Note: the PDK is modified. The flow below ran on ASAP7 with modified .lib files, in which the cells' delays, pin capacitances and power were randomly rescaled. The results are therefore not those of the original ASAP7. The other PDK files (.lef, .gds, wire RC) are unchanged.

===== src/rtl/rv32m_div.sv =====
// rv32m_div: iterative RV32M divider (DIV/DIVU/REM/REMU).
// One restoring-division step per cycle on operand magnitudes, with the
// sign fix-up applied as the last step retires. Divide-by-zero and signed
// overflow can optionally skip the iteration entirely (EARLY_OUT).
module rv32m_div #(
  parameter int EARLY_OUT = 1
) (
  input  logic        clk,
  input  logic        rst,
  input  logic        start,
  input  logic [1:0]  op,
  input  logic [31:0] rs1val,
  input  logic [31:0] rs2val,
  input  logic [4:0]  rd_in,
  input  logic        kill,
  output logic        busy,
  output logic [4:0]  rd,
  output logic [31:0] rrd,
  output logic        we
);

  localparam logic [1:0] IDLE = 2'd0;
  localparam logic [1:0] RUN  = 2'd1;
  localparam logic [1:0] DONE = 2'd2;

  logic [1:0]  state;
  logic [5:0]  cnt;
  logic        rem_q;   // 1 = REM/REMU result wanted
  logic        sa_q;    // dividend negative (signed ops only)
  logic        sb_q;    // divisor negative (signed ops only)
  logic        dz_q;    // divisor was zero
  logic [4:0]  rd_q;
  logic [31:0] dvs;     // divisor magnitude
  logic [31:0] quo;     // dividend bits shifting out, quotient bits shifting in
  logic [31:0] prem;    // partial remainder

  // Operand decode at acceptance
  logic        signed_op, a_neg, b_neg, dz, ovf;
  logic [31:0] a_mag, b_mag, early_res;

  assign signed_op = ~op[0];
  assign a_neg     = signed_op & rs1val[31];
  assign b_neg     = signed_op & rs2val[31];
  assign a_mag     = a_neg ? -rs1val : rs1val;
  assign b_mag     = b_neg ? -rs2val : rs2val;
  assign dz        = (rs2val == 32'd0);
  assign ovf       = signed_op && (rs1val == 32'h8000_0000) && (rs2val == 32'hFFFF_FFFF);
  assign early_res = dz ? (op[1] ? rs1val : 32'hFFFF_FFFF)
                        : (op[1] ? 32'd0  : 32'h8000_0000);

  // Restoring step: shift remainder left, trial-subtract, set quotient bit
  logic [32:0] rem_sh, diff;
  logic        q_bit;
  logic [31:0] rem_nx, quo_nx;

  assign rem_sh = {prem, quo[31]};
  assign diff   = rem_sh - {1'b0, dvs};
  assign q_bit  = ~diff[32];
  assign rem_nx = q_bit ? diff[31:0] : rem_sh[31:0];
  assign quo_nx = {quo[30:0], q_bit};

  // Sign fix-up; a zero divisor keeps the all-ones quotient un-negated
  logic        q_neg;
  logic [31:0] q_res, r_res, res;

  assign q_neg = (sa_q ^ sb_q) & ~dz_q;
  assign q_res = q_neg ? -quo_nx : quo_nx;
  assign r_res = sa_q ? -rem_nx : rem_nx;
  assign res   = rem_q ? r_res : q_res;

  // Control FSM and datapath registers
  always_ff @(posedge clk) begin
    if (rst) begin
      state <= IDLE;
      cnt   <= 6'd0;
      rem_q <= 1'b0;
      sa_q  <= 1'b0;
      sb_q  <= 1'b0;
      dz_q  <= 1'b0;
      rd_q  <= 5'd0;
      dvs   <= 32'd0;
      quo   <= 32'd0;
      prem  <= 32'd0;
      rd    <= 5'd0;
      rrd   <= 32'd0;
    end else begin
      case (state)
        IDLE: begin
          if (start && !kill) begin
            rem_q <= op[1];
            sa_q  <= a_neg;
            sb_q  <= b_neg;
            dz_q  <= dz;
            rd_q  <= rd_in;
            dvs   <= b_mag;
            quo   <= a_mag;
            prem  <= 32'd0;
            cnt   <= 6'd0;
            if ((EARLY_OUT != 0) && (dz || ovf)) begin
              state <= DONE;
              rd    <= rd_in;
              rrd   <= early_res;
            end else begin
              state <= RUN;
            end
          end
        end
        RUN: begin
          if (kill) begin
            state <= IDLE;
          end else begin
            prem <= rem_nx;
            quo  <= quo_nx;
            cnt  <= cnt + 6'd1;
            if (cnt == 6'd31) begin
              state <= DONE;
              rd    <= rd_q;
              rrd   <= res;
            end
          end
        end
        default: state <= IDLE;  // DONE lasts one cycle; kill lands here too
      endcase
    end
  end

  assign busy = (state != IDLE);
  assign we   = (state == DONE) && (rd != 5'd0);

endmodule


===== config.mk =====
export PLATFORM = asap7
export DESIGN_NAME = rv32m_div
export DESIGN_NICKNAME = d
export VERILOG_FILES = /design/src/rtl/rv32m_div.sv
export SDC_FILE = /design/constraint.sdc
export NUM_CORES = 1
export LEC_CHECK = 0
export ABC_AREA = 0
export BC_NLDM_LIB_FILES = /design/modified/asap7sc7p5t_AO_RVT_FF_nldm_211120.lib /design/modified/asap7sc7p5t_INVBUF_RVT_FF_nldm_220122.lib /design/modified/asap7sc7p5t_OA_RVT_FF_nldm_211120.lib /design/modified/asap7sc7p5t_SIMPLE_RVT_FF_nldm_211120.lib /design/modified/asap7sc7p5t_SEQ_RVT_FF_nldm_220123.lib
export BUFFER_PORTS_ARGS = -buffer_cell BUFx2_ASAP7_75t_R
export CAP_MARGIN = 20
export CORE_MARGIN = 1.5
export CORE_UTILIZATION = 62
export CORNER = BC
export DETAILED_ROUTE_END_ITERATION = 8
export PLACE_DENSITY = 0.87
export SETUP_SLACK_MARGIN = 40.0
export SLEW_MARGIN = 30
export SYNTH_ARGS = -nofsm -noshare
export SYNTH_HDL_FRONTEND = slang
export SYNTH_SLANG_ARGS = --single-unit

===== constraint.sdc =====
# times in ps, capacitances in fF
create_clock -name clk -period 670 [get_ports clk]
set_input_delay 33.5 -clock clk [delete_from_list [all_inputs] [get_ports clk]]
set_output_delay 33.5 -clock clk [all_outputs]
set_load 1 [all_outputs]

===== asap7_excerpts/config.mk =====
# Some lines of asap7/config.mk
# A value set with ?= is a default, which the design's own settings replace.
export DONT_USE_CELLS          = *x1p*_ASAP7* *xp*_ASAP7*
export DONT_USE_CELLS          += SDF* ICG*
export IO_PLACER_H             ?= M4
export IO_PLACER_V             ?= M5
export MIN_ROUTING_LAYER       ?= M2
export MIN_CLK_ROUTING_LAYER   ?= M4
export MAX_ROUTING_LAYER       ?= M7

===== asap7_excerpts/tech.lef =====
# Some lines of asap7/lef/asap7_tech_1x_201209.lef
LAYER M2
  TYPE ROUTING ;
  DIRECTION HORIZONTAL ;
  WIDTH 0.018 ;
  PITCH 0.045 0.036 ;
END M2
LAYER M3
  TYPE ROUTING ;
  DIRECTION VERTICAL ;
  PITCH 0.036 ;
  WIDTH 0.018 ;
END M3
LAYER M4
  TYPE ROUTING ;
  DIRECTION HORIZONTAL ;
  PITCH 0.048 ;
  WIDTH 0.024 ;
END M4
LAYER M5
  TYPE ROUTING ;
  DIRECTION VERTICAL ;
  PITCH 0.048 ;
  WIDTH 0.024 ;
END M5
LAYER M6
  TYPE ROUTING ;
  DIRECTION HORIZONTAL ;
  PITCH 0.064 ;
  WIDTH 0.032 ;
END M6
LAYER M7
  TYPE ROUTING ;
  DIRECTION VERTICAL ;
  PITCH 0.064 ;
  WIDTH 0.032 ;
  TYPE ROUTING ;
  DIRECTION VERTICAL ;
END M7
# Some lines of asap7/lef/asap7sc7p5t_28_R_1x_220121a.lef
SITE asap7sc7p5t
  CLASS CORE ;
  SIZE 0.054 BY 0.270 ;
END asap7sc7p5t

===== asap7_excerpts/setRC.tcl =====
# Some lines of asap7/setRC.tcl
# kohm/um and fF/um, for estimates until the routed wires are extracted.
set_layer_rc -layer M2 -resistance 4.62311E-02 -capacitance 1.84542E-01
set_layer_rc -layer M3 -resistance 3.63251E-02 -capacitance 1.53955E-01
set_layer_rc -layer M4 -resistance 2.03083E-02 -capacitance 1.89434E-01
set_layer_rc -layer M5 -resistance 1.93005E-02 -capacitance 1.71593E-01
set_layer_rc -layer M6 -resistance 1.18619E-02 -capacitance 1.76146E-01
set_layer_rc -layer M7 -resistance 1.25311E-02 -capacitance 1.47030E-01
set_wire_rc -signal -resistance 3.23151E-02 -capacitance 1.73323E-01
set_wire_rc -clock -resistance 5.13971E-02 -capacitance 1.44549E-01

===== asap7_excerpts/modified/cells.lib =====
/* modified .lib (not the original values) */
/* Excerpt of the modified library that the flow read. It holds, for a selection of cell families,
   the type with the most instances after synthesis of the first run. Some cells of the worst setup
   path after synthesis of the first run are included. Delay tables are given for some arcs of that
   path, cut to the rows and columns near its slews and loads. Where several tables fit an arc's
   edges, the slowest sets its delay; tables that set no delay on this path are left out. The other
   tables are samples, cut to their first index points. Units and nominal conditions, the same in
   each file, are given once. Other cells, attributes and tables are omitted. */
/* /design/modified/asap7sc7p5t_AO_RVT_FF_nldm_211120.lib (modified) */
library (asap7sc7p5t_AO_RVT_FF_nldm_211120) {
  delay_model : table_lookup;
  capacitive_load_unit (1,ff);
  leakage_power_unit : "1pW";
  time_unit : "1ps";
  voltage_unit : "1V";
  nom_voltage : 0.77;
  lu_table_template (delay_template_7x7_x1) {
    variable_1 : input_net_transition;
    variable_2 : total_output_net_capacitance;
  }
  cell (AO21x1_ASAP7_75t_R) {
    area : 0.08748;
    leakage_power () {
      value : 118.102;
    }
    pin (Y) {
      direction : output;
      function : "(A1 * A2) + (B)";
    }
    pin (A1) {
      direction : input;
      capacitance : 0.601408;
    }
    pin (A2) {
      direction : input;
      capacitance : 0.615148;
    }
    pin (B) {
      direction : input;
      capacitance : 0.615429;
    }
  }
  cell (AO21x2_ASAP7_75t_R) {
    area : 0.10206;
    pin (Y) {
      direction : output;
      function : "(A1 * A2) + (B)";
      timing () {
        related_pin : "A1";
        timing_sense : positive_unate;
        timing_type : combinational;
        cell_rise (delay_template_7x7_x1) {
          index_1 ("10, 20");
          index_2 ("1.44, 2.88, 5.76");
          values ( \
            "22.9065, 26.5506, 32.8219", \
            "25.4182, 29.0552, 35.3287" \
          );
        }
      }
    }
    pin (A1) {
      direction : input;
      capacitance : 0.601046;
    }
    pin (A2) {
      direction : input;
      capacitance : 0.616491;
    }
    pin (B) {
      direction : input;
      capacitance : 0.616737;
    }
  }
}
/* /design/modified/asap7sc7p5t_INVBUF_RVT_FF_nldm_220122.lib (modified) */
library (asap7sc7p5t_INVBUF_RVT_FF_nldm_211120) {
  lu_table_template (delay_template_7x7_x1) {
    variable_1 : input_net_transition;
    variable_2 : total_output_net_capacitance;
  }
  cell (BUFx2_ASAP7_75t_R) {
    area : 0.0729;
    leakage_power () {
      value : 139.166;
    }
    pin (Y) {
      direction : output;
      function : "A";
    }
    pin (A) {
      direction : input;
      capacitance : 0.519338;
    }
  }
  cell (BUFx6f_ASAP7_75t_R) {
    area : 0.1458;
    pin (Y) {
      direction : output;
      function : "A";
      timing () {
        related_pin : "A";
        timing_sense : positive_unate;
        timing_type : combinational;
        cell_rise (delay_template_7x7_x1) {
          index_1 ("5, 10, 20, 40");
          index_2 ("5.76, 11.52, 23.04");
          values ( \
            "19.4462, 23.8819, 32.0286", \
            "21.8124, 26.2095, 34.353", \
            "25.6702, 30.0863, 38.2791", \
            "30.987, 35.5138, 43.7038" \
          );
        }
      }
    }
    pin (A) {
      direction : input;
      capacitance : 1.19984;
    }
  }
  cell (INVx1_ASAP7_75t_R) {
    area : 0.04374;
    leakage_power () {
      value : 44.6842;
    }
    pin (Y) {
      direction : output;
      function : "!A";
      timing () {
        related_pin : "A";
        timing_sense : negative_unate;
        timing_type : combinational;
        cell_fall (delay_template_7x7_x1) {
          index_1 ("40, 80");
          index_2 ("1.44, 2.88");
          values ( \
            "11.4547, 16.451", \
            "14.542, 21.1385" \
          );
        }
      }
    }
    pin (A) {
      direction : input;
      capacitance : 0.717902;
    }
  }
}
/* /design/modified/asap7sc7p5t_OA_RVT_FF_nldm_211120.lib (modified) */
library (asap7sc7p5t_OA_RVT_FF_nldm_211120) {
  lu_table_template (delay_template_7x7_x1) {
    variable_1 : input_net_transition;
    variable_2 : total_output_net_capacitance;
  }
  power_lut_template (power_template_7x7_x1) {
    variable_1 : input_transition_time;
    variable_2 : total_output_net_capacitance;
  }
  cell (OA211x2_ASAP7_75t_R) {
    area : 0.11664;
    pin (Y) {
      direction : output;
      function : "(A1 * B * C) + (A2 * B * C)";
      timing () {
        related_pin : "A1";
        timing_sense : positive_unate;
        timing_type : combinational;
        cell_rise (delay_template_7x7_x1) {
          index_1 ("5, 10, 20");
          index_2 ("1.44, 2.88, 5.76");
          values ( \
            "22.65, 26.0249, 31.5989", \
            "24.3111, 27.574, 33.1748", \
            "27.5092, 30.8513, 36.431" \
          );
        }
      }
    }
    pin (A1) {
      direction : input;
      capacitance : 0.600694;
    }
    pin (A2) {
      direction : input;
      capacitance : 0.633165;
    }
    pin (B) {
      direction : input;
      capacitance : 0.485089;
    }
    pin (C) {
      direction : input;
      capacitance : 0.49646;
    }
  }
  cell (OA21x2_ASAP7_75t_R) {
    area : 0.10206;
    leakage_power () {
      value : 151.543;
    }
    pin (Y) {
      direction : output;
      function : "(A1 * B) + (A2 * B)";
      internal_power () {
        related_pin : "B";
        when : "(!A1 * A2)";
        rise_power (power_template_7x7_x1) {
          index_1 ("5, 10, 20");
          index_2 ("1.44, 2.88, 5.76");
          values ( \
            "0.17688, 0.185066, 0.194187", \
            "0.172074, 0.179716, 0.189322", \
            "0.168199, 0.173668, 0.177037" \
          );
        }
      }
    }
    pin (A1) {
      direction : input;
      capacitance : 0.686376;
    }
    pin (A2) {
      direction : input;
      capacitance : 0.719824;
    }
    pin (B) {
      direction : input;
      capacitance : 0.706316;
    }
  }
}
/* /design/modified/asap7sc7p5t_SIMPLE_RVT_FF_nldm_211120.lib (modified) */
library (asap7sc7p5t_SIMPLE_RVT_FF_nldm_250407) {
  lu_table_template (delay_template_7x7) {
    variable_1 : input_net_transition;
    variable_2 : total_output_net_capacitance;
  }
  power_lut_template (power_template_7x7) {
    variable_1 : input_transition_time;
    variable_2 : total_output_net_capacitance;
  }
  cell (AND2x2_ASAP7_75t_R) {
    area : 0.08748;
    cell_leakage_power : 112.409;
    leakage_power () {
      value : 112.409;
    }
    pin (Y) {
      direction : output;
      function : "(A * B)";
    }
    pin (A) {
      direction : input;
      capacitance : 0.508974;
    }
    pin (B) {
      direction : input;
      capacitance : 0.51931;
    }
  }
  cell (AND5x1_ASAP7_75t_R) {
    area : 0.11664;
    pin (Y) {
      direction : output;
      function : "(A * B * C * D * E)";
      timing () {
        related_pin : "E";
        timing_sense : positive_unate;
        timing_type : combinational;
        cell_rise (delay_template_7x7) {
          index_1 ("10, 20, 40");
          index_2 ("5.76, 11.52, 23.04");
          values ( \
            "71.1135, 96.8903, 146.268", \
            "72.7531, 98.5286, 147.915", \
            "75.1826, 101.046, 150.431" \
          );
        }
      }
    }
    pin (A) {
      direction : input;
      capacitance : 0.509203;
    }
    pin (B) {
      direction : input;
      capacitance : 0.468935;
    }
    pin (C) {
      direction : input;
      capacitance : 0.467663;
    }
    pin (D) {
      direction : input;
      capacitance : 0.467374;
    }
    pin (E) {
      direction : input;
      capacitance : 0.504365;
    }
  }
  cell (FAx1_ASAP7_75t_R) {
    area : 0.20412;
    pin (CON) {
      direction : output;
      function : "(!A * !B) + (!A * !CI) + (!B * !CI)";
      timing () {
        related_pin : "CI";
        timing_sense : negative_unate;
        timing_type : combinational;
        when : "(!A * B)";
        cell_rise (delay_template_7x7) {
          index_1 ("5, 10, 20");
          index_2 ("1.44, 2.88, 5.76");
          values ( \
            "21.5227, 30.911, 49.4306", \
            "23.3213, 32.777, 51.3557", \
            "27.1209, 36.5864, 55.2329" \
          );
        }
      }
    }
    pin (SN) {
      direction : output;
      function : "(A * B * !CI) + (A * !B * CI) + (!A * B * CI) + (!A * !B * !CI)";
    }
    pin (A) {
      direction : input;
      capacitance : 1.85938;
    }
    pin (B) {
      direction : input;
      capacitance : 2.0402;
    }
    pin (CI) {
      direction : input;
      capacitance : 1.50267;
    }
  }
  cell (MAJx2_ASAP7_75t_R) {
    area : 0.13122;
    cell_leakage_power : 132.383;
    leakage_power () {
      value : 132.383;
    }
    pin (Y) {
      direction : output;
      function : "(A * B) + (A * C) + (B * C)";
    }
    pin (A) {
      direction : input;
      capacitance : 0.600681;
    }
    pin (B) {
      direction : input;
      capacitance : 1.13814;
    }
    pin (C) {
      direction : input;
      capacitance : 0.980125;
    }
  }
  cell (NAND2x1_ASAP7_75t_R) {
    area : 0.08748;
    cell_leakage_power : 53.3066;
    leakage_power () {
      value : 53.3066;
    }
    pin (Y) {
      direction : output;
      function : "(!A) + (!B)";
      timing () {
        related_pin : "A";
        timing_sense : negative_unate;
        timing_type : combinational;
        cell_rise (delay_template_7x7) {
          index_1 ("5, 10, 20");
          index_2 ("0.72, 1.44, 2.88");
          values ( \
            "10.159, 12.7819, 17.8806", \
            "12.3061, 14.9447, 20.0781", \
            "16.1055, 19.2451, 24.5808" \
          );
        }
      }
    }
    pin (A) {
      direction : input;
      capacitance : 1.43504;
    }
    pin (B) {
      direction : input;
      capacitance : 1.43713;
    }
  }
  cell (NOR2x1_ASAP7_75t_R) {
    area : 0.08748;
    cell_leakage_power : 42.6618;
    leakage_power () {
      value : 42.6618;
    }
    pin (Y) {
      direction : output;
      function : "(!A * !B)";
      timing () {
        related_pin : "A";
        timing_sense : negative_unate;
        timing_type : combinational;
        cell_rise (delay_template_7x7) {
          index_1 ("5, 10");
          index_2 ("0.72, 1.44, 2.88");
          values ( \
            "6.72714, 8.60009, 12.2633", \
            "7.93548, 9.86821, 13.5498" \
          );
        }
      }
    }
    pin (A) {
      direction : input;
      capacitance : 1.08944;
    }
    pin (B) {
      direction : input;
      capacitance : 1.10419;
    }
  }
  cell (OR3x1_ASAP7_75t_R) {
    area : 0.08748;
    cell_leakage_power : 74.2628;
    leakage_power () {
      value : 74.2628;
    }
    pin (Y) {
      direction : output;
      function : "(A) + (B) + (C)";
    }
    pin (A) {
      direction : input;
      capacitance : 0.575252;
    }
    pin (B) {
      direction : input;
      capacitance : 0.539605;
    }
    pin (C) {
      direction : input;
      capacitance : 0.568716;
    }
  }
  cell (OR4x2_ASAP7_75t_R) {
    area : 0.11664;
    pin (Y) {
      direction : output;
      function : "(A) + (B) + (C) + (D)";
      timing () {
        related_pin : "A";
        timing_sense : positive_unate;
        timing_type : combinational;
        cell_rise (delay_template_7x7) {
          index_1 ("10, 20, 40");
          index_2 ("1.44, 2.88, 5.76");
          values ( \
            "12.0074, 14.0381, 17.7125", \
            "14.2892, 16.3462, 20.0409", \
            "17.2147, 19.3121, 23.0334" \
          );
        }
      }
    }
    pin (A) {
      direction : input;
      capacitance : 0.578119;
    }
    pin (B) {
      direction : input;
      capacitance : 0.540294;
    }
    pin (C) {
      direction : input;
      capacitance : 0.538281;
    }
    pin (D) {
      direction : input;
      capacitance : 0.554149;
    }
  }
  cell (XNOR2x2_ASAP7_75t_R) {
    area : 0.16038;
    cell_leakage_power : 197.587;
    leakage_power () {
      value : 197.587;
    }
    pin (Y) {
      direction : output;
      function : "(A * B) + (!A * !B)";
      internal_power () {
        related_pin : "B";
        rise_power (power_template_7x7) {
          index_1 ("5, 10");
          index_2 ("1.44, 2.88, 5.76");
          values ( \
            "1.17876, 1.19736, 1.21315", \
            "1.1675, 1.18499, 1.20174" \
          );
        }
      }
    }
    pin (A) {
      direction : input;
      capacitance : 1.09306;
    }
    pin (B) {
      direction : input;
      capacitance : 1.02448;
    }
  }
  cell (XOR2x1_ASAP7_75t_R) {
    area : 0.17496;
    pin (Y) {
      direction : output;
      function : "(A * !B) + (!A * B)";
      timing () {
        related_pin : "B";
        timing_sense : positive_unate;
        timing_type : combinational;
        when : "!A";
        cell_rise (delay_template_7x7) {
          index_1 ("10, 20");
          index_2 ("0.72, 1.44");
          values ( \
            "17.2928, 19.5477", \
            "19.5423, 21.8841" \
          );
        }
      }
    }
    pin (A) {
      direction : input;
      capacitance : 1.71745;
    }
    pin (B) {
      direction : input;
      capacitance : 1.71389;
    }
  }
}
/* /design/modified/asap7sc7p5t_SEQ_RVT_FF_nldm_220123.lib (modified) */
library (asap7sc7p5t_SEQ_RVT_FF_nldm_220123) {
  lu_table_template (delay_template_7x7) {
    variable_1 : input_net_transition;
    variable_2 : total_output_net_capacitance;
  }
  power_lut_template (passive_power_template_7x1) {
    variable_1 : input_transition_time;
  }
  cell (DFFHQNx1_ASAP7_75t_R) {
    area : 0.2916;
    leakage_power () {
      value : 147.684;
    }
    pin (QN) {
      direction : output;
      function : "IQN";
      timing () {
        related_pin : "CLK";
        timing_sense : non_unate;
        timing_type : rising_edge;
        cell_rise (delay_template_7x7) {
          index_1 ("5, 10, 20");
          index_2 ("1.44, 2.88, 5.76");
          values ( \
            "60.4505, 69.3286, 84.1887", \
            "62.9495, 71.8377, 86.7312", \
            "67.1967, 76.0732, 90.9357" \
          );
        }
      }
    }
    pin (CLK) {
      direction : input;
      capacitance : 0.459369;
      internal_power () {
        when : "(!D * !QN)";
        fall_power (passive_power_template_7x1) {
          index_1 ("5, 10, 20");
          values ( \
            "0.788333, 0.78197, 0.776306" \
          );
        }
      }
    }
    pin (D) {
      direction : input;
      capacitance : 0.546788;
    }
    ff (IQN,IQNN) {
      clocked_on : "CLK";
      next_state : "!D";
    }
  }
}

Results with the modified .lib:
Word level (Yosys, flattened, before mapping). Cells that the tools add are included.

Multiplexer cells: 33. Equality and inequality tests: 10. Reductions and logical operators: 15. Add/sub/neg operators: 6. Bitwise logic cells: 7.

Operators by type and width (number): 2-to-1 mux 32 bit (17); one-hot mux 32 bit (2 select lines) (3); negator 32 bit (4); equality test 32 bit (second input constant) (2); subtractor 33 x 32 -> 33 bit (1); logical NOT 32 bit (1); 2-to-1 mux 5 bit (4); 2-to-1 mux 6 bit (2); one-hot mux 6 bit (2 select lines) (1); one-hot mux 5 bit (2 select lines) (1); 2-to-1 mux 2 bit (4); inequality test 2 bit (second input constant) (4); adder 6 x 1 -> 6 bit (second input constant) (1); equality test 6 x 5 -> 1 bit (second input constant) (1); AND reduction 5 bit (1); nonzero test 5 bit (1); logical AND 1 bit (4); one-hot mux 2 bit (2 select lines) (1); AND reduction 2 bit (2); nonzero test 2 bit (2); bitwise AND 1 bit (3); inequality test 3 bit (second input constant) (1); NOT 1 bit (3); AND reduction 3 bit (1); other kinds (6) (6).

Word-level logic and storage cells: 83. Input bits: 75. Output and inout port bits: 39. Flip-flop bits (word level): 150.

Longest topological paths before layout. Gate-level depths: netlist of the first run.

Word-level depth: 8. Mapped depth: 19. Depth with buffers taken out: 16.

Least setup slack after synthesis of the first run. Ideal clock, no wire load.

Path type: reg2reg. From: register dvs[0]. To: register rrd[30]. Clock period less this slack: 635.8 ps. Setup slack: 34.2 ps. Data arrival time: 610.8 ps. Stages on the path, launching flop included: 19. Path buffers: 2. Library setup time: 25.0 ps. Path through: DFFHQNx1 > INVx1 > AND2x2 > FAx1 > MAJx2 > MAJx2 > AO21x2 > AO221x1 > BUFx6f > AO21x2 > BUFx6f > AND3x1 > OR4x2 > AND4x1 > AND4x1 > AND5x1 > AO21x1 > XOR2x1 > OA211x2.

Cells in the longest elaborated chain, start to end: 8. Elaborated cells on any way between the ends: 11. Those cells by class: 3 x add/sub; 7 x mux; 1 x bitwise.

RTL lines: start: declaration (line 33) `logic [31:0] dvs;`; start signal: assignment (line 95) `dvs <= b_mag;`; subtractor 33 x 32 -> 33 bit * (line 57) `assign diff = rem_sh - {1'b0, dvs};`; 2-to-1 mux 32 bit / NOT 1 bit (equally long branches) (line 59, 58); negator 32 bit (on tied branches) (line 68, 67); 2-to-1 mux 32 bit (on tied branches) (line 68, 67); 2-to-1 mux 32 bit * (line 69) `assign res = rem_q ? r_res : q_res;`; 2-to-1 mux 32 bit * (line 115) `if (cnt == 6'd31) begin`; 2-to-1 mux 32 bit * (line 109) `if (kill) begin`; one-hot mux 32 bit (2 select lines) * (line 87) `case (state)`; end signal: assignment (line 102) `rrd <= early_res;`; end signal: assignment (line 118) `rrd <= res;`; end: declaration (line 18) `output logic [31:0] rrd,`.

Every way passes the cells marked *; elsewhere a longest branch is shown, timed or not. The select of a mux whose other input is x is not followed. A chain may end at the register's enable or synchronous reset.

Worst setup path in the final report of the first run.
From: register prem[15]. To: register rrd[25].

Cells in the longest elaborated chain, start to end: 8. Elaborated cells on any way between the ends: 11. Those cells by class: 3 x add/sub; 7 x mux; 1 x bitwise.

RTL lines: start: declaration (line 35) `logic [31:0] prem;`; start signal: assignment (line 112) `prem <= rem_nx;`; subtractor 33 x 32 -> 33 bit (line 57); 2-to-1 mux 32 bit / NOT 1 bit (equally long branches) (line 59, 58); negator 32 bit (on tied branches) (line 68, 67); 2-to-1 mux 32 bit (on tied branches) (line 68, 67); 2-to-1 mux 32 bit * (line 69); 2-to-1 mux 32 bit * (line 115); 2-to-1 mux 32 bit * (line 109); one-hot mux 32 bit (2 select lines) * (line 87).

Marks and branches as above.

Cells and area after synthesis of the first run, for the excerpt's cell types.
Instances and area: DFFHQNx1 (number 150, total area 43.740 µm²); AND2x2 (number 146, total area 12.772 µm²); AO21x1 (number 127, total area 11.110 µm²); OA21x2 (number 126, total area 12.860 µm²); NAND2x1 (number 118, total area 10.323 µm²); OA211x2 (number 108, total area 12.597 µm²); INVx1 (number 107, total area 4.680 µm²); XNOR2x2 (number 104, total area 16.680 µm²); BUFx2 (number 102, total area 7.436 µm²); OR3x1 (number 66, total area 5.774 µm²); NOR2x1 (number 49, total area 4.287 µm²); AND5x1 (number 20, total area 2.333 µm²); BUFx6f (number 10, total area 1.458 µm²); MAJx2 (number 8, total area 1.050 µm²); XOR2x1 (number 3, total area 0.525 µm²); OR4x2 (number 3, total area 0.350 µm²); AO21x2 (number 2, total area 0.204 µm²); FAx1 (number 1, total area 0.204 µm²); types not in the excerpt (31) (number 491, total area 61.207 µm²); total (number 1741, total area 209.588 µm²).

Slew, load and delay along the worst setup path after synthesis of the first run. Ideal clock, no wire load.

Path type: reg2reg. Clock arrival at the launching flip-flop: 0.0 ps.

Arc by arc: DFFHQNx1 (arc CLK -> QN, edge in and out rise -> rise, input slew 0.0 ps, fanout 5, load 3.17 fF, arc delay 68.3 ps, arrival at the output 68.3 ps); INVx1 (arc A -> Y, edge in and out rise -> fall, input slew 44.8 ps, fanout 3, load 1.60 fF, arc delay 12.4 ps, arrival at the output 80.7 ps); AND2x2 (arc A -> Y, edge in and out fall -> fall, input slew 15.5 ps, fanout 1, load 1.50 fF, arc delay 29.8 ps, arrival at the output 110.5 ps); FAx1 (arc CI -> CON, edge in and out fall -> rise, input slew 13.8 ps, fanout 2, load 2.00 fF, arc delay 28.5 ps, arrival at the output 139.0 ps); MAJx2 (arc C -> Y, edge in and out rise -> rise, input slew 55.5 ps, fanout 2, load 1.70 fF, arc delay 31.2 ps, arrival at the output 170.2 ps); MAJx2 (arc C -> Y, edge in and out rise -> rise, input slew 12.9 ps, fanout 2, load 1.69 fF, arc delay 23.9 ps, arrival at the output 194.1 ps); AO21x2 (arc A1 -> Y, edge in and out rise -> rise, input slew 13.9 ps, fanout 4, load 3.12 fF, arc delay 28.0 ps, arrival at the output 222.1 ps); AO221x1 (arc A1 -> Y, edge in and out rise -> rise, input slew 19.3 ps, fanout 1, load 1.20 fF, arc delay 37.1 ps, arrival at the output 259.2 ps); BUFx6f (arc A -> Y, edge in and out rise -> rise, input slew 18.0 ps, fanout 8, load 6.39 fF, arc delay 25.4 ps, arrival at the output 284.6 ps); AO21x2 (arc A1 -> Y, edge in and out rise -> rise, input slew 15.1 ps, fanout 6, load 4.69 fF, arc delay 31.8 ps, arrival at the output 316.4 ps); BUFx6f (arc A -> Y, edge in and out rise -> rise, input slew 26.0 ps, fanout 10, load 8.48 fF, arc delay 29.4 ps, arrival at the output 345.8 ps); AND3x1 (arc B -> Y, edge in and out rise -> rise, input slew 18.6 ps, fanout 1, load 0.58 fF, arc delay 30.5 ps, arrival at the output 376.2 ps); OR4x2 (arc A -> Y, edge in and out rise -> rise, input slew 14.3 ps, fanout 6, load 4.46 fF, arc delay 17.1 ps, arrival at the output 393.3 ps); AND4x1 (arc D -> Y, edge in and out rise -> rise, input slew 14.7 ps, fanout 4, load 2.89 fF, arc delay 49.2 ps, arrival at the output 442.5 ps); AND4x1 (arc C -> Y, edge in and out rise -> rise, input slew 37.6 ps, fanout 3, load 2.11 fF, arc delay 49.6 ps, arrival at the output 492.1 ps); AND5x1 (arc E -> Y, edge in and out rise -> rise, input slew 31.1 ps, fanout 1, load 0.60 fF, arc delay 51.0 ps, arrival at the output 543.1 ps); AO21x1 (arc A1 -> Y, edge in and out rise -> rise, input slew 19.1 ps, fanout 1, load 1.71 fF, arc delay 25.3 ps, arrival at the output 568.4 ps); XOR2x1 (arc B -> Y, edge in and out rise -> rise, input slew 19.6 ps, fanout 1, load 0.60 fF, arc delay 19.0 ps, arrival at the output 587.4 ps); OA211x2 (arc A1 -> Y, edge in and out rise -> rise, input slew 13.5 ps, fanout 1, load 0.55 fF, arc delay 23.4 ps, arrival at the output 610.8 ps).

Data arrival time: 610.8 ps. Required time: 645.0 ps. Setup slack: 34.2 ps.

Results with the modified .lib:
==> results of run 1 <==
## power breakdown
part           internal, µW  switching [µW]
sequential              384            19.4
clock                   147             136
combinational           224             219
total                   756             375
## kinds of logic after synthesis
logic type | after synthesis
buffers and inverters | 231
XOR/XNOR | 176
flip-flops | 150
AND/OR/NAND/NOR | 634
adder cells (fa/ha/maj) | 9
AO/OA/AOI/OAI | 541
## final cells by class
type	instances	area, µm²
Clock buffer	22	4.36
Clock inverter	9	0.671
Fill cell	1517	97.4
Inverter	107	4.69
Multi-Input combinational cell	1362	152
Sequential cell	150	43.8
Tap cell	134	3.91
Timing Repair Buffer	330	25.6
## registers in the layout (all words and copies together) (netlist names), 2 cells and up
| name | cells |
|---|---|
| dvs | 32 |
| quo | 32 |
| state | 2 |
| rd | 5 |
| rd_q | 5 |
| prem | 32 |
| rrd | 32 |
| cnt | 6 |
## how the worst min path moves through the flow
stage                     slack (ps)  depth (start not counted)              endpoint
after floorplan                   36                          2  rrd[19]$_SDFFE_PP0P_
after global placement            56                          1   rrd[8]$_SDFFE_PP0P_
after detailed placement          57                          1   rrd[8]$_SDFFE_PP0P_
after CTS                        0.3                          4  quo[21]$_SDFFE_PP0P_
after global routing             0.8                          4  dvs[16]$_SDFFE_PP0P_
final                              6                          5   rrd[3]$_SDFFE_PP0P_
## timing repair
action / in CTS / in global routing
setup buffers: 13 / 12
cloned: 1 / 2
pin swaps: 2 / 13
hold endpoints to repair: 102 / 3
setup endpoints to repair: 10 / 14
gates resized for setup: 9 / 8
hold buffers: 137 / 3
## worst register-to-register path: stages, from the launching register on
cell,delay (ps)
DFFHQNx1,78
INVx1,25
AO22x1,45
NAND3x1,38
AO211x2,38
AND4x1,40
OA21x2,34
BUFx3,37
OR3x1,15
OA211x2,32
AND4x1,53
AND5x1,57
AND4x1,48
OR3x1,15
AND5x1,47
AOI211x1,15
## metal layers
metal / vias to the layer above / global-route usage
M1: 6693 / -
M2: 9612 / 0.313
M3: 1749 / 0.291
M4: 168 / 0.0398
M5: 0 / 0.0524
M6: 0 / 0
M7: - / 0
## metrics by stage
step                hold slack [ps]  setup slack (ps)  std cells  utilization
finish                         6.03              41.3       2114        0.707
global route                  0.802              31.0       2114        0.707
CTS                           0.341              35.5       2097        0.701
detailed placement             56.8              19.0       1915        0.652
global placement               56.4              32.1       1915        0.652
floorplan                      35.8              37.0       1741            -
## layout by cell type, fill, tap and decap left out, drive strengths merged, types with 2 or more instances in the layout
cell type | Yosys | routed
AO32 | 24 | 24
AOI211 | 23 | 23
OA21 | 126 | 126
AO221 | 16 | 16
OA211 | 108 | 108
OA222 | 3 | 3
AOI22 | 3 | 3
OR4 | 23 | 23
OA22 | 2 | 2
AO21 | 129 | 131
AND2 | 151 | 151
XOR2 | 71 | 71
OAI22 | 28 | 28
OR2 | 47 | 47
AOI21 | 17 | 17
NAND2 | 118 | 118
AO31 | 7 | 7
XNOR2 | 105 | 105
AO211 | 8 | 8
OA31 | 4 | 4
AND3 | 93 | 93
AO22 | 20 | 20
OAI21 | 22 | 22
INV | 107 | 116
NOR2 | 49 | 49
NAND3 | 4 | 4
NOR3 | 5 | 5
AND4 | 48 | 48
BUF | 124 | 352
DFFHQN | 150 | 150
AND5 | 21 | 21
OR3 | 67 | 67
MAJ | 8 | 8
OR5 | 8 | 8
==> metrics.md, run 1 <==
| Metric | Value |
|---|---|
| CP Launch Type | flip-flop |
| Number of DRC markers in iteration 0 | roughly 490 |
| Crit path arrival time | ~720 ps |
| Max Buffers Root-to-Sink | 2 |
| Largest net degree at the start of global routing | between 70 and 80 |
| Post-DRT Antenna Nets | 0 |
| Crit path kind | reg -> reg |
| Fraction of layout cells with a size suffix above 1 | 0.515 |
| CTS Sinks | 150 |
| FF+latch count, synth | 150 |
| Worst Skew | about 7.0 ps |
| Root Buffer | BUFx4 |
| Syn_area_per_cell | approximately 0.12 µm² |
| Clock transition at path regs | 20 ps |
| CP Capture Type | flip-flop |
| Setup crit end | rrd[25]$_SDFFE_PP0P_ |
| Worst vdd ir | ~1.8 mV |
| Total GRT Usage | 0.143 |
| ANT cells | 0 |
| Period minus WS final | 629 ps |
| Max_slew headroom | 0.278 |
| Most common cell in the netlist | DFFHQNx1 |
| Power per cell area | about 4800 nW/µm² |
| Synth async-reset ratio | 0 |
| WP depth | 15 |
| CTS tree | built |
| Synth cell count leaders | 150 x DFFHQNx1, 146 x AND2x2, 127 x AO21x1 |
| Simple-Gate Fraction of Synth Area | 0.279 |
| Cells after Synth | roughly 1,700 |
| CP most frequent cell | AND4x1 |
| Type of the tightest min-delay check | in -> reg |
| DR pass1 iterations | 6 |
| I/O Buffers | about 110 |
| Detailed Place HPWL | just over 4000 µm |
| Largest cells by area after synthesis | DFFHQNx1 21%, XNOR2x2 8.0%, OA21x2 6.1%, AND2x2 6.1%, OA211x2 6.0% |
| Post-Syn Area | between 200 and 250 µm² |
| Post-synthesis adder-cell area fraction | 0.00598 |
| Syn nets | between 1,500 and 2,000 |
| M3 wire len | between 2000 and 3000 µm |
| XOR/XNOR Fraction of Synth Area | 0.135 |
| Highest metal used | M5 |
| Fin. max-slew vios | 0 |
| Sequential fraction of the synthesis area | 0.209 |
| RR Endpoint | rrd[25]$_SDFFE_PP0P_ |
| Synth-to-layout area growth | 12.0% |
| Critical path's top delay family | simple AND/OR/NAND/NOR gates |
| Row Count | 67 |
| DRC Markers | 0 |
| Initial core utilization | 0.631 |
| Slowest cell on the critical path | DFFHQNx1 |
| Main combinational cell family by area after synthesis | compound AO/OA/AOI/OAI gates |
| Dominant cell type by area after synthesis | DFFHQNx1 |
| Die Footprint | 457 µm² |
| Worst Min Path Start | rs1val[3] |
| Syn. warnings | 1 |
| RSZ-0062 raised after global routing | yes |
| CP bufs+invs | 2 |
| Reg2reg setup slack | roughly 41 ps |
| Core area | 332 µm² |
| Post-synthesis compound-gate area fraction | 0.301 |
| Total chip power | ~1100 µW |
| Total clock buffers created by CTS | 17 |
| Reg2reg start | prem[15]$_SDFFE_PP0P_ |
| Final Cycle Share | 0.938 |
| CP max FO | 8 |
| Chip height | between 20 and 25 µm |
| Least-Margin Pin Slew | 231 ps |
| CTS H-tree depth | 4 |
| M2 wire length | ~1800 µm |
| Final number of hold-violating endpoints | 0 |
| Avg WL per Cell | about 2.7 µm |
| Worst-Skew Late Latency | 99 ps |
| Max-cap violation count | 0 |
| WP data required | approximately 760 ps |
| Final wirelength | between 5000 and 6000 µm |
| I/O pin count | 114 |
| Final instance area | between 200 and 250 µm² |
| Die X | between 20 and 25 µm |
| CP cell instances | INVx1 > AO22x1 > NAND3x1 > AO211x2 > AND4x1 > OA21x2 > BUFx3 > OR3x1 > OA211x2 > AND4x1 > AND5x1 > AND4x1 > OR3x1 > AND5x1 > AOI211x1 |
| R2R depth | 15 |
| Via count | around 18,000 |
| Nets | roughly 2,000 |
| FMAX | about 1600 MHz |
| Final setup vio count | 0 |
| Critical path's largest stage delay | 78 ps |
| M4 WL post-DR | 826 µm |
| Via-per-instance ratio | ~8.6 |
| Critical Path Start | prem[15]$_SDFFE_PP0P_ |
| Placer Congestion | 0.647 |
| Yosys top cell area share | 0.209 |
| Overflow after GRT | 0 |
| Global-route wire length before repair | 8450 µm |
| Outcome | finished, final reports clean |
| P_leak | between 0.2 and 0.25 µW |
| Vias in the first global route | 16,000 |
| Fin Setup TNS | 0 ps |
| Area post-placement | 216 µm² |
| Synth unique cells | just under 50 |
| Ys flop type | DFFHQNx1 |
Power figures use the tool's default switching activity.
==> inputs of run 2 (changes only) <==
--- a/config.mk
+++ b/config.mk
@@ -15,3 +15,5 @@
 export DETAILED_ROUTE_END_ITERATION = 8
+export MAX_ROUTING_LAYER = M5
 export PLACE_DENSITY = 0.87
+export REMOVE_ABC_BUFFERS = 1
 export SETUP_SLACK_MARGIN = 40.0
==> constraint.sdc (replaced) <==
# times in ps, capacitances in fF
create_clock -name clk -period 670 [get_ports clk]
set_input_delay 0 -clock clk [delete_from_list [all_inputs] [get_ports clk]]
set_output_delay 0 -clock clk [all_outputs]
set_load 1 [all_outputs]
Results with the modified .lib:
==> run 2 against run 1 <==
Compared with the run above:
- clock skew grew 0.84 ps
- sequential power is essentially flat
- worst setup slack gained 1.4 ps
- wire length grew 7.8%
- critical path type unchanged
- critical endpoint is now rrd[20]$_SDFFE_PP0P_
==> metrics.md, run 2 (synthesis gave the netlist of run 1 again) <==
| Metric | Value |
|---|---|
| Final setup vio count | 0 |
| Chip height | 21.4 µm |
| Worst vdd ir | approximately 2.2 mV |
| M4 WL post-DR | roughly 860 µm |
| Outcome | finished, final reports clean |
| Placer Congestion | 0.700 |
| Row Count | 67 |
| R2R depth | 16 |
| Type of the tightest min-delay check | in -> reg |
| Max Buffers Root-to-Sink | 2 |
| Hold WS | 3.46 ps |
| Clock transition at path regs | 20 ps |
| I/O Buffers | ~110 |
| Period minus WS final | 627 ps |
| Core area | roughly 330 µm² |
| CP Launch Type | flip-flop |
| CP bufs+invs | 3 |
| DR pass1 iterations | 4 |
| Die X | roughly 21 µm |
| I/O pin count | 114 |
| Power per cell area | 4730 nW/µm² |
| CTS H-tree depth | 4 |
| Nets | between 2,000 and 2,500 |
| Max-cap violation count | 0 |
| Slowest cell on the critical path | DFFHQNx1 |
| RSZ-0062 raised after global routing | yes |
| CTS Sinks | 150 |
| Initial core utilization | 0.631 |
| Max_slew headroom | 0.322 |
| Via count | approximately 20,000 |
| Synth-to-layout area growth | 18.5% |
| Worst Min Path Start | rs1val[25] |
| Hold EP | quo[25]$_SDFFE_PP0P_ |
| M3 wire len | ~3100 µm |
| Total clock buffers created by CTS | 17 |
| Final number of hold-violating endpoints | 0 |
| Vias in the first global route | between 15,000 and 20,000 |
| FMAX | around 1600 MHz |
| Worst-Skew Late Latency | slightly above 100 ps |
| Critical path's top delay family | compound AO/OA/AOI/OAI gates |
| Avg WL per Cell | ~2.7 µm |
| CP max FO | 10 |
| FILL cells | ~1,400 |
| Final wirelength | approximately 6100 µm |
| Reg2reg setup slack | 43 ps |
| Least-Margin Pin Slew | 217 ps |
| Global-route wire length before repair | roughly 9000 µm |
| Detailed Place HPWL | 4010 µm |
| Via-per-instance ratio | approximately 8.5 |
| Total GRT Usage | 0.201 |
| CTS tree | built |
| Worst Skew | 7.82 ps |
| Crit path kind | reg -> reg |
| Worst Hold Path Cells | 6 |
| CP cell instances | XNOR2x2 > AND4x2 > AND2x4 > AND2x4 > INVx1 > OA21x2 > BUFx6f > BUFx12f > OA21x2 > AOI22x1 > AND4x2 > AO31x2 > OA21x2 > XOR2x2 > AO21x1 > AO32x1 |
| P_leak | roughly 0.24 µW |
| Fin. max-slew vios | 0 |
| Commonest non-fill, non-tap cell in the layout | BUFx2 |
| Number of DRC markers in iteration 0 | 614 |
| ANT cells | 0 |
| Most frequent cells in the layout | 414 x BUFx2, 143 x AND2x2, 143 x DFFHQNx1 |
| Worst setup margin | ~43 ps |
| Overflow after GRT | 0 |
| CP Capture Type | flip-flop |
| Post-DRT Antenna Nets | 0 |
| Reg2reg start | prem[24]$_SDFFE_PP0P_ |
| Fraction of layout cells with a size suffix above 1 | 0.557 |
| Final Cycle Share | 0.936 |
| WP data required | about 750 ps |
| Largest net degree at the start of global routing | 62 |
| RR Endpoint | rrd[20]$_SDFFE_PP0P_ |
| Die Footprint | 457 µm² |
| CP most frequent cell | OA21x2 |
| Root Buffer | BUFx4 |
| M2 wire length | roughly 1900 µm |
| Critical path's largest stage delay | 71 ps |
| DRC Markers | 0 |
| Post-place setup slack | roughly 24 ps |
| Crit path arrival time | 709 ps |
==> run 2: changes by cell type in the layout (fill, tap and decap cells not counted), sizes merged <==
cell  before  now
BUF      352  529
INV      116  119
==> run 2: stage by stage <==
step	TNS, ps	util	cells	total power (µW)	area (µm²)
2_1_floorplan	-11611	-	1617	770	200
3_3_place_gp	0	0.653	1921	825	217
3_5_place_dp	0	0.653	1921	828	217
4_1_cts	0	0.739	2269	1150	246
5_1_grt	0	0.748	2294	1200	248
6_report	0	0.748	2294	1170	248
==> run 2: worst max path at each step <==
stage               cells after the start             startpoint  slack, ps                    to
floorplan                               6  state[0]$_SDFFE_PP0P_       -199   quo[0]$_SDFFE_PP0P_
global placement                       15   dvs[19]$_SDFFE_PP0P_         31  rrd[25]$_SDFFE_PP0P_
detailed placement                     15   dvs[19]$_SDFFE_PP0P_         24  rrd[30]$_SDFFE_PP0P_
CTS                                    14  prem[24]$_SDFFE_PP0P_         41  rrd[25]$_SDFFE_PP0P_
global route                           18    dvs[0]$_SDFFE_PP0P_         31  rrd[30]$_SDFFE_PP0P_
finish                                 16  prem[24]$_SDFFE_PP0P_         43  rrd[20]$_SDFFE_PP0P_
==> run 2: power breakdown <==
| group | internal (µW) | total (µW) | switching, µW |
|---|---|---|---|
| Clock | 147 | 300 | 152 |
| Sequential | 384 | 403 | 19.1 |
| Combinational | 242 | 472 | 230 |
| Total | 773 | 1170 | 401 |
==> run 2: metal layers <==
layer  track usage  up-vias  share of wire
M1               -     7051              -
M5          0.0391        0          0.036
M7               -        -              0
M4          0.0367      242           0.14
M2           0.336    10200           0.32
M3           0.335     1910           0.51
M6               -        0              0
==> run 2: repair_timing <==
| action | in CTS | in global routing |
|---|---|---|
| setup endpoints to repair | 17 | 19 |
| gates cloned | 1 | 1 |
| hold buffers | 302 | 0 |
| resized for setup | 11 | 12 |
| pin swaps | 2 | 30 |
| setup buffers | 13 | 24 |
| endpoints found under the hold margin | 117 | 0 |
==> run 2: layout make-up <==
| type | instances | area, µm² | area share |
|---|---|---|---|
| Inverter | 107 | 4.69 | 0.0189 |
| Multi-Input combinational cell | 1362 | 152 | 0.611 |
| Sequential cell | 150 | 43.8 | 0.176 |
| Tap cell | 134 | 3.91 | 0.0157 |
| Clock inverter | 12 | 1.12 | 0.00452 |
| Timing Repair Buffer | 509 | 39.0 | 0.157 |
| Clock buffer | 20 | 4.13 | 0.0166 |
==> run 2: worst min-delay path, stage by stage <==
cell and delay [ps]:
BUFx2 15, BUFx2 19, BUFx2 23, XNOR2x2 23, OA211x2 24, OA21x2 19
